$ cat config.mk
export PLATFORM = asap7
export DESIGN_NAME = fetch_unit
export DESIGN_NICKNAME = d
export VERILOG_FILES = /design/src/rtl/fetch_unit.sv
export SDC_FILE = /design/constraint.sdc
export NUM_CORES = 1
export LEC_CHECK = 0
export BUFFER_PORTS_ARGS = -buffer_cell BUFx2_ASAP7_75t_R
export CORE_MARGIN = 2
export CORE_UTILIZATION = 45
export CORNER = TC
export DETAILED_ROUTE_END_ITERATION = 12
export PLACE_DENSITY = 0.71
export SYNTH_ARGS = -nofsm -noshare
export SYNTH_HDL_FRONTEND = slang
export SYNTH_SLANG_ARGS = --single-unit
$ cat constraint.sdc
# times in ps, capacitances in fF
create_clock -name CLK -period 2270 [get_ports CLK]
set_input_delay 681 -clock CLK [delete_from_list [all_inputs] [get_ports CLK]]
set_output_delay 681 -clock CLK [all_outputs]
set_load 10 [all_outputs]
$ cat src/rtl/fetch_unit.sv
// Instruction-fetch stage: owns PC, PC_OLD and IR, fetches over a req/ack handshake.
// Optional macro MISALIGN_TRAP_EN traps LOAD_IR on a PC that is not word aligned.
module fetch_unit #(
  parameter int unsigned     XLEN     = 64,
  parameter logic [XLEN-1:0] RESET_PC = '0,
  parameter int unsigned     MAX_WAIT = 15
) (
  input  logic            CLK,
  input  logic            RST,
  input  logic            LOAD_IR,
  input  logic            WRITE_PC,
  input  logic [XLEN-1:0] PC_IN,
  output logic            mem_req,
  output logic [XLEN-1:0] mem_addr,
  input  logic            mem_ack,
  input  logic [31:0]     mem_rdata,
  output logic [31:0]     INSTRUCAO,
  output logic [6:0]      op_code,
  output logic [XLEN-1:0] PC,
  output logic [XLEN-1:0] PC_OLD,
  output logic            instr_valid,
  output logic            busy,
  output logic            fetch_err,
  output logic            misalign
);

  typedef enum logic [1:0] {StIdle, StReq, StErr} state_e;

  localparam logic [31:0] IrReset  = 32'h0000_0013;
  localparam logic [7:0]  WaitLast = 8'(MAX_WAIT - 1);

  state_e          state_q;
  logic [7:0]      cnt_q;
  logic [XLEN-1:0] pc_q, pc_old_q, mem_addr_q;
  logic [31:0]     ir_q;
  logic            mem_req_q, busy_q, instr_valid_q, fetch_err_q, misalign_q;
  logic            misaligned;

`ifdef MISALIGN_TRAP_EN
  assign misaligned = (pc_q[1:0] != 2'b00);
`else
  assign misaligned = 1'b0;
`endif

  always_ff @(posedge CLK or posedge RST) begin
    if (RST) begin
      state_q       <= StIdle;
      cnt_q         <= '0;
      pc_q          <= RESET_PC;
      pc_old_q      <= RESET_PC;
      mem_addr_q    <= '0;
      ir_q          <= IrReset;
      mem_req_q     <= 1'b0;
      busy_q        <= 1'b0;
      instr_valid_q <= 1'b0;
      fetch_err_q   <= 1'b0;
      misalign_q    <= 1'b0;
    end else begin
      instr_valid_q <= 1'b0;
      // PC write is independent of the fetch; a same-edge fetch still sees the old pc_q
      if (WRITE_PC) pc_q <= PC_IN;
      case (state_q)
        StIdle: begin
          if (LOAD_IR) begin
            pc_old_q <= pc_q;
            if (misaligned) begin
              misalign_q <= 1'b1;
              state_q    <= StErr;
            end else begin
              mem_addr_q <= pc_q;
              mem_req_q  <= 1'b1;
              busy_q     <= 1'b1;
              cnt_q      <= '0;
              state_q    <= StReq;
            end
          end
        end
        StReq: begin
          if (mem_ack) begin
            ir_q          <= mem_rdata;
            mem_req_q     <= 1'b0;
            busy_q        <= 1'b0;
            instr_valid_q <= 1'b1;
            state_q       <= StIdle;
          end else if (cnt_q == WaitLast) begin
            mem_req_q   <= 1'b0;
            busy_q      <= 1'b0;
            fetch_err_q <= 1'b1;
            state_q     <= StErr;
          end else begin
            cnt_q <= cnt_q + 8'd1;
          end
        end
        StErr:   ;
        default: state_q <= StIdle;
      endcase
    end
  end

  assign mem_req     = mem_req_q;
  assign mem_addr    = mem_addr_q;
  assign INSTRUCAO   = ir_q;
  assign op_code     = ir_q[6:0];
  assign PC          = pc_q;
  assign PC_OLD      = pc_old_q;
  assign instr_valid = instr_valid_q;
  assign busy        = busy_q;
  assign fetch_err   = fetch_err_q;
  assign misalign    = misalign_q;

endmodule

==> implementation parameters, run 1 <==
Parameter                              Value

Pwr
  Peak ir drop on the vdd network    1268 uV
  Power density relative to cell area    2382 nW/um^2
  Static Leakage    0.1041 uW

Drt
  Via count of the routed design    8496
  Overall routed net length    2878 um
  1st-iter DRT viols    183
  Remaining design rule violation count    0
  Total M4 wirelength after detailed routing    334 um
  Antenna Nets Post-Route    0
  Total length of routed M3 wires    1271 um
  Drt wl/cell    1.993 um
  Wl on M2    957 um
  First-pass DRT Iterations    3
  Vias/cell    5.884

Timing
  RSZ-0062 raised after global routing    false
  Largest clock skew in the final design    6.900 ps
  Slew at the pin closest to its max-slew limit    271.3 ps
  Share of the clock period used by the worst path after layout    40.61%
  Worst slew margin relative to its limit    15.22%
  Shortest period the worst path allows    921.9 ps
  Final max-slew violation count    0
  Number of failing setup endpoints in the final timing report    0
  Hold violation total from the final report    0
  Highest clock rate    1085 MHz
  Worst hold margin    54.20 ps
  Total negative slack for setup checks    0 ps

Clocking
  Clock transition at the registers of the reported paths    19 ps
  Max H-tree Level    4
  Skew-Pair Late Insertion Delay    86 ps
  Hold bufs inserted after CTS    0
  Num Clock Sinks    173
  CTS Buffer Depth    2
  Clock tree from TritonCTS    done
  Inserted Clock Buffers    17
  Total of cells resized after clock tree synthesis    0
  Clock Root Buffer    BUFx4
  Count of buffers added by post-CTS timing repair for setup    0

Setup path
  Startpoint of the worst setup timing path    mem_ack
  Worst Path Required    2330 ps
  Critical path class    input pin to flip-flop
  CP delay by family, top    buffers and inverters
  Kind of end point of the critical path    flip-flop
  Critical path arrival    982 ps
  Cell chain of the critical path    BUFx2 > INVx1 > OR3x1 > INVx2 > OA21x2
  Slowest cell on the critical path    INVx2
  Source of the worst register-to-register timing path    state_q[1]
  Crit path largest cell delay    106 ps
  Critical Path Source Type    input pin
  Reg2reg end    INSTRUCAO[12]
  CP max FO    34
  Setup slack on the worst flop-to-flop path    1875 ps
  Worst r2r path cells    4
  Buf/Inv on CP    3

Place
  Detailed placer's ending HPWL    2267 um
  Global placer's final weighted congestion    0.5638
  Port Buffer Count    335
  Cell area after placement    147.4 sq um

GRT
  Global-route wire length before repair    4358 um
  Global route overflow    0
  Pin count of the biggest net entering global routing    112
  Combined global-route utilization of all metal layers    8.329%
  Via count of the first global-routing pass    7896

Run status
  Status    finished, final reports clean

Layout
  Final-stage net count    1414
  Commonest non-fill, non-tap cell in the layout    BUFx2
  Most frequent cells in the layout    BUFx2 (335), INVx1 (238), DFFASRHQNx1 (173), TIEHIx1 (173), OA21x2 (161)
  Post-Layout Inst Area    153.3 sq um
  Number of inserted filler cells in the final layout    1463
  Diodes inserted    0
  Layout cell share with drive strength beyond 1    43.51%
  Area growth from synthesis to layout    27.89%

Floorplanning
  IO Pins    337
  Core ar.    258.9 sq um
  Die Height    20.32 um
  Die width    20.32 um
  Starting Density    46.30%
  Area of the die    413.0 sq um
  Row cnt    59

Synth
  Area of the mapped netlist    119.9 sq um
  Warnings, synthesis    1
  XOR/XNOR share of the synthesized area    0%
  Synth area leader    DFFASRHQNx1
  Post-synthesis sequential area ratio    54.70%
  Instance count of the mapped netlist    892
  Share of the synthesized area in compound gates (AO/OA/AOI/OAI)    15.54%
  Share of flip-flops with an asynchronous set or reset after synthesis    100.0%
  Number of flip-flops and latches in the synthesized netlist    173
  Synth Flop Type    DFFASRHQNx1
  Synth cell types    32
  Combinational family with the most area after synthesis    buffers and inverters
  Post-Synthesis Mean Instance Area    0.1344 sq um
  Simple-gate area share of the yosys netlist    13.91%
  Cells taking the most area after synthesis    DFFASRHQNx1 (55%), OA21x2 (14%), NAND2x1 (9.4%), INVx1 (8.7%), BUFx2 (5.8%)
  Portion of synthesized cell area occupied by the leading cell type    54.70%
  Post-synthesis adder-cell area fraction    0%

Min path
  Terminating pin of the worst hold path    fetch_err
  Hold wc startpoint    fetch_err
  Hold/Removal Path Class    flip-flop to flip-flop
  Hold Path Stages    1

Flow run
  Max-cap violations    0
==> synth_stat cells, drive strengths merged (4+ instances only) <==
cell type,n
BUF,109
OA21,161
INV,242
NAND2,129
DFFASRHQN,173
OR4,4
OR2,34
AND3,6
AO221,4
OR3,7
==> sequential cells by signal, indices dropped and copies added (netlist names) <==
name,cells
INSTRUCAO,32
cnt_q,8
state_q,2
PC,64
instr_valid,1
busy,1
fetch_err,1
mem_addr,64
==> how the worst max path moves through the flow <==
stage	endpoint	slack [ps]	cells past startpoint
3_3_place_gp	INSTRUCAO[19]	1267	5
3_5_place_dp	INSTRUCAO[15]	1269	5
2_1_floorplan	INSTRUCAO[0]	928	1
6_report	INSTRUCAO[12]	1348	5
4_1_cts	INSTRUCAO[12]	1351	5
5_1_grt	INSTRUCAO[12]	1340	5
==> cell type report <==
class | instances | area (sq um) | share of cell area [%]
repair buffers | 339 | 24.80 | 16.18
inverters | 242 | 10.69 | 6.970
tie cells | 174 | 7.611 | 4.964
well taps | 118 | 3.441 | 2.244
clock inverters | 12 | 2.100 | 1.369
flip-flops and latches | 173 | 65.58 | 42.77
clock buffers | 20 | 3.791 | 2.472
multi-input cells | 366 | 35.31 | 23.03
==> cell families after synthesis <==
logic type	Yosys count
AND/OR/NAND/NOR	188
flip-flops	173
other	2
buffers and inverters	351
AO/OA/AOI/OAI	178
==> layer usage <==
layer  GRT usage (%)  vias up  part of all wire, %
M1                 -     3228                    -
M2             16.57     4463                   33
M3             15.59      565                   44
M4             4.116      240                   12
M5             5.144        0                   11
M6                 0        0                    0
M7                 0        -                    0
==> metrics by stage <==
step	instances	power [uW]	worst slack, ps	util (%)
final	1444	365.3	1348	59.21
after detailed placement	1412	293.7	1269	56.94
after global routing	1444	375.9	1340	59.21
after global placement	1412	292.9	1267	56.94
after floorplan	1064	265.0	928.1	-
after CTS	1444	367.8	1351	59.21
==> power by group <==
group          internal, uW  total (uW)  switching [uW]
clock network          37.5        74.7            37.2
registers               103         111            7.95
logic                  45.6         179             134
No activity file was read; power rests on OpenSTA's default activity.
==> run 2: changes to the inputs <==
==> constraint.sdc (replaced) <==
# times in ps, capacitances in fF
create_clock -name CLK -period 900 [get_ports CLK]
set_input_delay 270 -clock CLK [delete_from_list [all_inputs] [get_ports CLK]]
set_output_delay 270 -clock CLK [all_outputs]
set_load 10 [all_outputs]
==> run 2 against run 1 <==
Net effect: clock power grew 150%; critical endpoint is now INSTRUCAO[11]; power grew to 2.5 times the previous value; first-iteration DRC count grew 0.55%; clock skew shrank 0.54 ps; cell count is the same; critical path depth is the same; largest cell class unchanged; core utilization is essentially flat.
==> implementation parameters, run 2 (synthesis gave the netlist of run 1 again) <==
Parameter                              Value

Run status
  Status    finished, final reports clean

Setup path
  Worst r2r path cells    4
  Worst Path Required    960 ps
  Critical path arrival    567 ps
  Critical path class    input pin to flip-flop
  Source of the worst register-to-register timing path    state_q[1]
  Kind of end point of the critical path    flip-flop
  Reg2reg end    INSTRUCAO[11]
  Setup slack on the worst flop-to-flop path    508 ps
  Critical Path Source Type    input pin
  CP max FO    34

Floorplanning
  IO Pins    337
  Core ar.    258.9 sq um
  Die width    20.32 um
  Die Height    20.32 um
  Area of the die    413.0 sq um
  Row cnt    59
  Starting Density    46.30%

Drt
  First-pass DRT Iterations    2
  Overall routed net length    2862 um
  Vias/cell    5.854
  1st-iter DRT viols    184
  Antenna Nets Post-Route    0
  Drt wl/cell    1.982 um
  Remaining design rule violation count    0
  Via count of the routed design    8453

Timing
  Number of failing setup endpoints in the final timing report    0
  RSZ-0062 raised after global routing    false
  Largest clock skew in the final design    6.357 ps
  Highest clock rate    1969 MHz
  Shortest period the worst path allows    507.9 ps
  Worst slew margin relative to its limit    3.167%
  Total negative slack for setup checks    0 ps
  Slew at the pin closest to its max-slew limit    309.9 ps
  Share of the clock period used by the worst path after layout    56.43%
  Final max-slew violation count    0
  Hold violation total from the final report    0

Clocking
  Clock tree from TritonCTS    done
  CTS Buffer Depth    2
  Skew-Pair Late Insertion Delay    86 ps
  Inserted Clock Buffers    17
  Count of buffers added by post-CTS timing repair for setup    0
  Max H-tree Level    4
  Total of cells resized after clock tree synthesis    0
  Clock transition at the registers of the reported paths    20 ps
  Num Clock Sinks    173
  Clock Root Buffer    BUFx4
  Hold bufs inserted after CTS    0

Place
  Detailed placer's ending HPWL    2243 um
  Port Buffer Count    335
  Global placer's final weighted congestion    0.5434

GRT
  Via count of the first global-routing pass    7975
  Pin count of the biggest net entering global routing    97
  Global-route wire length before repair    4325 um
  Combined global-route utilization of all metal layers    8.259%
  Global route overflow    0

Layout
  Commonest non-fill, non-tap cell in the layout    BUFx2
  Final-stage net count    1414
  Area growth from synthesis to layout    27.86%
  Most frequent cells in the layout    BUFx2 (336), INVx1 (238), DFFASRHQNx1 (173), TIEHIx1 (173), OA21x2 (161)
  Layout cell share with drive strength beyond 1    43.51%
  Diodes inserted    0
  Post-route core utilization    59.20%

Pwr
  Power density relative to cell area    5993 nW/um^2
  Static Leakage    0.1041 uW
  Peak ir drop on the vdd network    3597 uV

Min path
  Terminating pin of the worst hold path    fetch_err
  Hold/Removal Path Class    flip-flop to flip-flop
  Hold wc startpoint    fetch_err
  Hold Path Stages    1

Flow run
  Max-cap violations    0
[run 2: final cells by class]
cell class / count / area, sq um
Fill cell: 1437 / 105.6
Timing Repair Buffer: 339 / 24.86
Multi-Input combinational cell: 366 / 35.31
Tie cell: 174 / 7.611
Tap cell: 118 / 3.441
Sequential cell: 173 / 65.58
Inverter: 242 / 10.70
Clock buffer: 20 / 3.689
Clock inverter: 12 / 2.100
[run 2: power by group]
part / switching (uW) / internal (uW) / total, uW
Clock: 94.4 / 91.9 / 186
Sequential: 20.3 / 260 / 280
Combinational: 337 / 115 / 452
Total: 451 / 467 / 919
[run 2: metal layers]
metal / wire [um] / global-route usage [%] / part of all wire, %
M2: 931 / 16.04 / 33
M3: 1298 / 16.00 / 45
M4: 323 / 3.833 / 11
M5: 308 / 5.066 / 11
M6: 0 / 0 / 0
M7: 0 / 0 / 0
[run 2: worst max-delay path by stage]
stage	start	to	depth (start not counted)
6_report	mem_ack	INSTRUCAO[11]	5
5_1_grt	mem_ack	INSTRUCAO[11]	5
4_1_cts	mem_ack	INSTRUCAO[11]	5
3_5_place_dp	mem_ack	INSTRUCAO[22]	5
3_3_place_gp	mem_ack	INSTRUCAO[18]	5
2_1_floorplan	RST	INSTRUCAO[0]	1
[run 2: metrics by stage]
stage	cells	area, sq um	total power, uW	setup slack (ps)	hold WS (ps)
floorplan	1064	127.4	667.2	298.3	53.36
global route	1444	153.3	945.8	376.5	57.47
global placement	1412	147.5	738.2	309.4	55.22
CTS	1444	153.3	926.0	393.2	55.11
detailed placement	1412	147.5	740.5	306.2	55.66
finish	1444	153.3	918.7	392.1	54.95
[run 2: critical path: stages]
cell,delay (ps)
BUFx2,20
INVx1,12
OR3x1,100
INVx2,108
OA21x2,44
==> run 3: changes to the inputs <==
==> constraint.sdc (replaced) <==
# times in ps, capacitances in fF
create_clock -name CLK -period 510 [get_ports CLK]
set_input_delay 153 -clock CLK [delete_from_list [all_inputs] [get_ports CLK]]
set_output_delay 153 -clock CLK [all_outputs]
set_load 10 [all_outputs]
==> run 3 against run 2 <==
Net effect: die area is the same; count of clock-buffer cells in the layout fell by 2; hold slack lost 0.58 ps; clock power grew 69%; global-route usage is 0.11 points higher; sequential cell count did not move; largest cell class unchanged; largest power group unchanged.
==> implementation parameters, run 3 (synthesis gave the netlist of run 1 again) <==
Parameter                              Value

GRT
  Global-route wire length before repair    4379 um
  Via count of the first global-routing pass    7980
  Global route overflow    0
  Pin count of the biggest net entering global routing    94
  Combined global-route utilization of all metal layers    8.368%

Layout
  FF/Latch Area    65.58 sq um
  Number of inserted filler cells in the final layout    1506
  Area growth from synthesis to layout    27.64%
  Final-stage net count    1419
  Layout cell share with drive strength beyond 1    43.64%
  Most frequent cells in the layout    BUFx2 (334), INVx1 (238), DFFASRHQNx1 (173), TIEHIx1 (173), OA21x2 (161)
  Area used by multi-input combinational logic    35.31 sq um
  Commonest non-fill, non-tap cell in the layout    BUFx2
  Diodes inserted    0

Setup path
  Cell chain of the critical path    INVx1 > BUFx2
  Source of the worst register-to-register timing path    state_q[1]
  Startpoint of the worst setup timing path    PC[15]
  Crit path largest cell delay    66 ps
  CP max FO    2
  Worst Path Required    357 ps
  CP delay by family, top    flip-flops
  Slowest cell on the critical path    DFFASRHQNx1
  Buf/Inv on CP    2
  Critical path class    flip-flop to output pin
  Kind of end point of the critical path    output pin
  Critical Path Source Type    flip-flop
  Critical path arrival    212 ps

Drt
  Drt wl/cell    2.013 um
  First-pass DRT Iterations    3
  1st-iter DRT viols    195
  Total length of routed M3 wires    1331 um
  Remaining design rule violation count    0
  Top metal layer carrying routed signals    M5
  Antenna Nets Post-Route    0
  Overall routed net length    2913 um
  Total M4 wirelength after detailed routing    330 um
  Vias/cell    5.952
  Via count of the routed design    8613
  Wl on M2    950 um

Floorplanning
  IO Pins    337
  Starting Density    46.30%
  Die width    20.32 um
  Core ar.    258.9 sq um
  Row cnt    59
  Die Height    20.32 um
  Area of the die    413.0 sq um

Pwr
  Switching power share of the total    49.13%
  Internal power    818.0 uW
  Power, Total    1608 uW
  Power density relative to cell area    10510 nW/um^2
  Static Leakage    0.1047 uW
  Combinational share of power    49.7%
  Register share of total power    30.7%
  Peak ir drop on the vdd network    5958 uV
  Switching power total    790.0 uW
  Clock power share    19.6%

Timing
  Share of the clock period used by the worst path after layout    71.57%
  Slew at the pin closest to its max-slew limit    241.1 ps
  Number of failing setup endpoints in the final timing report    0
  Highest clock rate    2740 MHz
  Final max-slew violation count    0
  Shortest period the worst path allows    365.0 ps
  RSZ-0062 raised after global routing    false
  Largest clock skew in the final design    7.024 ps
  Total negative slack for setup checks    0 ps
  Hold violation total from the final report    0
  Worst slew margin relative to its limit    24.67%

Min path
  Hold/Removal Path Class    flip-flop to flip-flop
  Hold wc startpoint    fetch_err

Place
  Port Buffer Count    335
  Global placer's final weighted congestion    0.5536
  Detailed placer's ending HPWL    2316 um

Clocking
  Clock tree from TritonCTS    done
  Clock transition at the registers of the reported paths    21 ps
  Max H-tree Level    4
  Num Clock Sinks    173
  Hold bufs inserted after CTS    0
  Inserted Clock Buffers    17
  Clock Root Buffer    BUFx4
  Skew-Pair Late Insertion Delay    86 ps
  Total of cells resized after clock tree synthesis    0
  CTS Buffer Depth    2
  Count of buffers added by post-CTS timing repair for setup    0

Flow run
  Max-cap violations    0

Run status
  Status    finished, final reports clean
-- run 3: cell types whose count changed in the layout (fill, tap and decap cells not counted), sizes merged --
cell	before	now
INV	250	253
BUF	359	362
CKINVDC	4	1
-- run 3: final timing paths --
check,end,cells after the start,slack [ps]
worst max-delay path,PC[15],2,145
worst min-delay path,fetch_err,1,54
worst max register to register,mem_addr[41],3,222
worst min register to register,fetch_err,1,54
max in group asynchronous,PC[30],3,272
min in group asynchronous,INSTRUCAO[2],2,86
-- run 3: power by group through the flow --
stage               Sequential [uW]  Clock, uW  Combinational (uW)
floorplan                       499          0                 678
global placement                502          0                 802
detailed placement              503          0                 805
CTS                             495        320                 806
global route                    498        332                 825
finish                          494        315                 799
-- run 3: worst register-to-register path, stage by stage (launching register included) --
cell         delay [ps]
DFFASRHQNx1          88
AND3x1               47
BUFx6f               34
OA21x2               98
-- run 3: through the flow --
stage	hold WS [ps]	worst slack, ps	util [%]	instance area [sq um]	cells
floorplan	53.36	25.33	-	127.4	1064
global placement	55.30	167.1	57.23	148.2	1417
detailed placement	55.46	164.1	57.23	148.2	1417
global route	58.56	135.5	59.10	153.0	1447
finish	54.37	145.0	59.10	153.0	1447
CTS	54.95	144.1	59.10	153.0	1447
-- run 3: cell type report --
type / instances / share of cell area (%)
Timing Repair Buffer: 344 / 16.68
Multi-Input combinational cell: 366 / 23.08
Clock inverter: 12 / 0.8575
Tap cell: 118 / 2.248
Tie cell: 174 / 4.973
Sequential cell: 173 / 42.85
Clock buffer: 18 / 2.315
Inverter: 242 / 6.993
-- run 3: per-layer routing --
metal,vias to the layer above,track usage [%]
M7,-,0
M6,0,0
M5,0,4.883
M4,256,3.862
M3,586,16.20
M2,4535,16.51
M1,3236,-
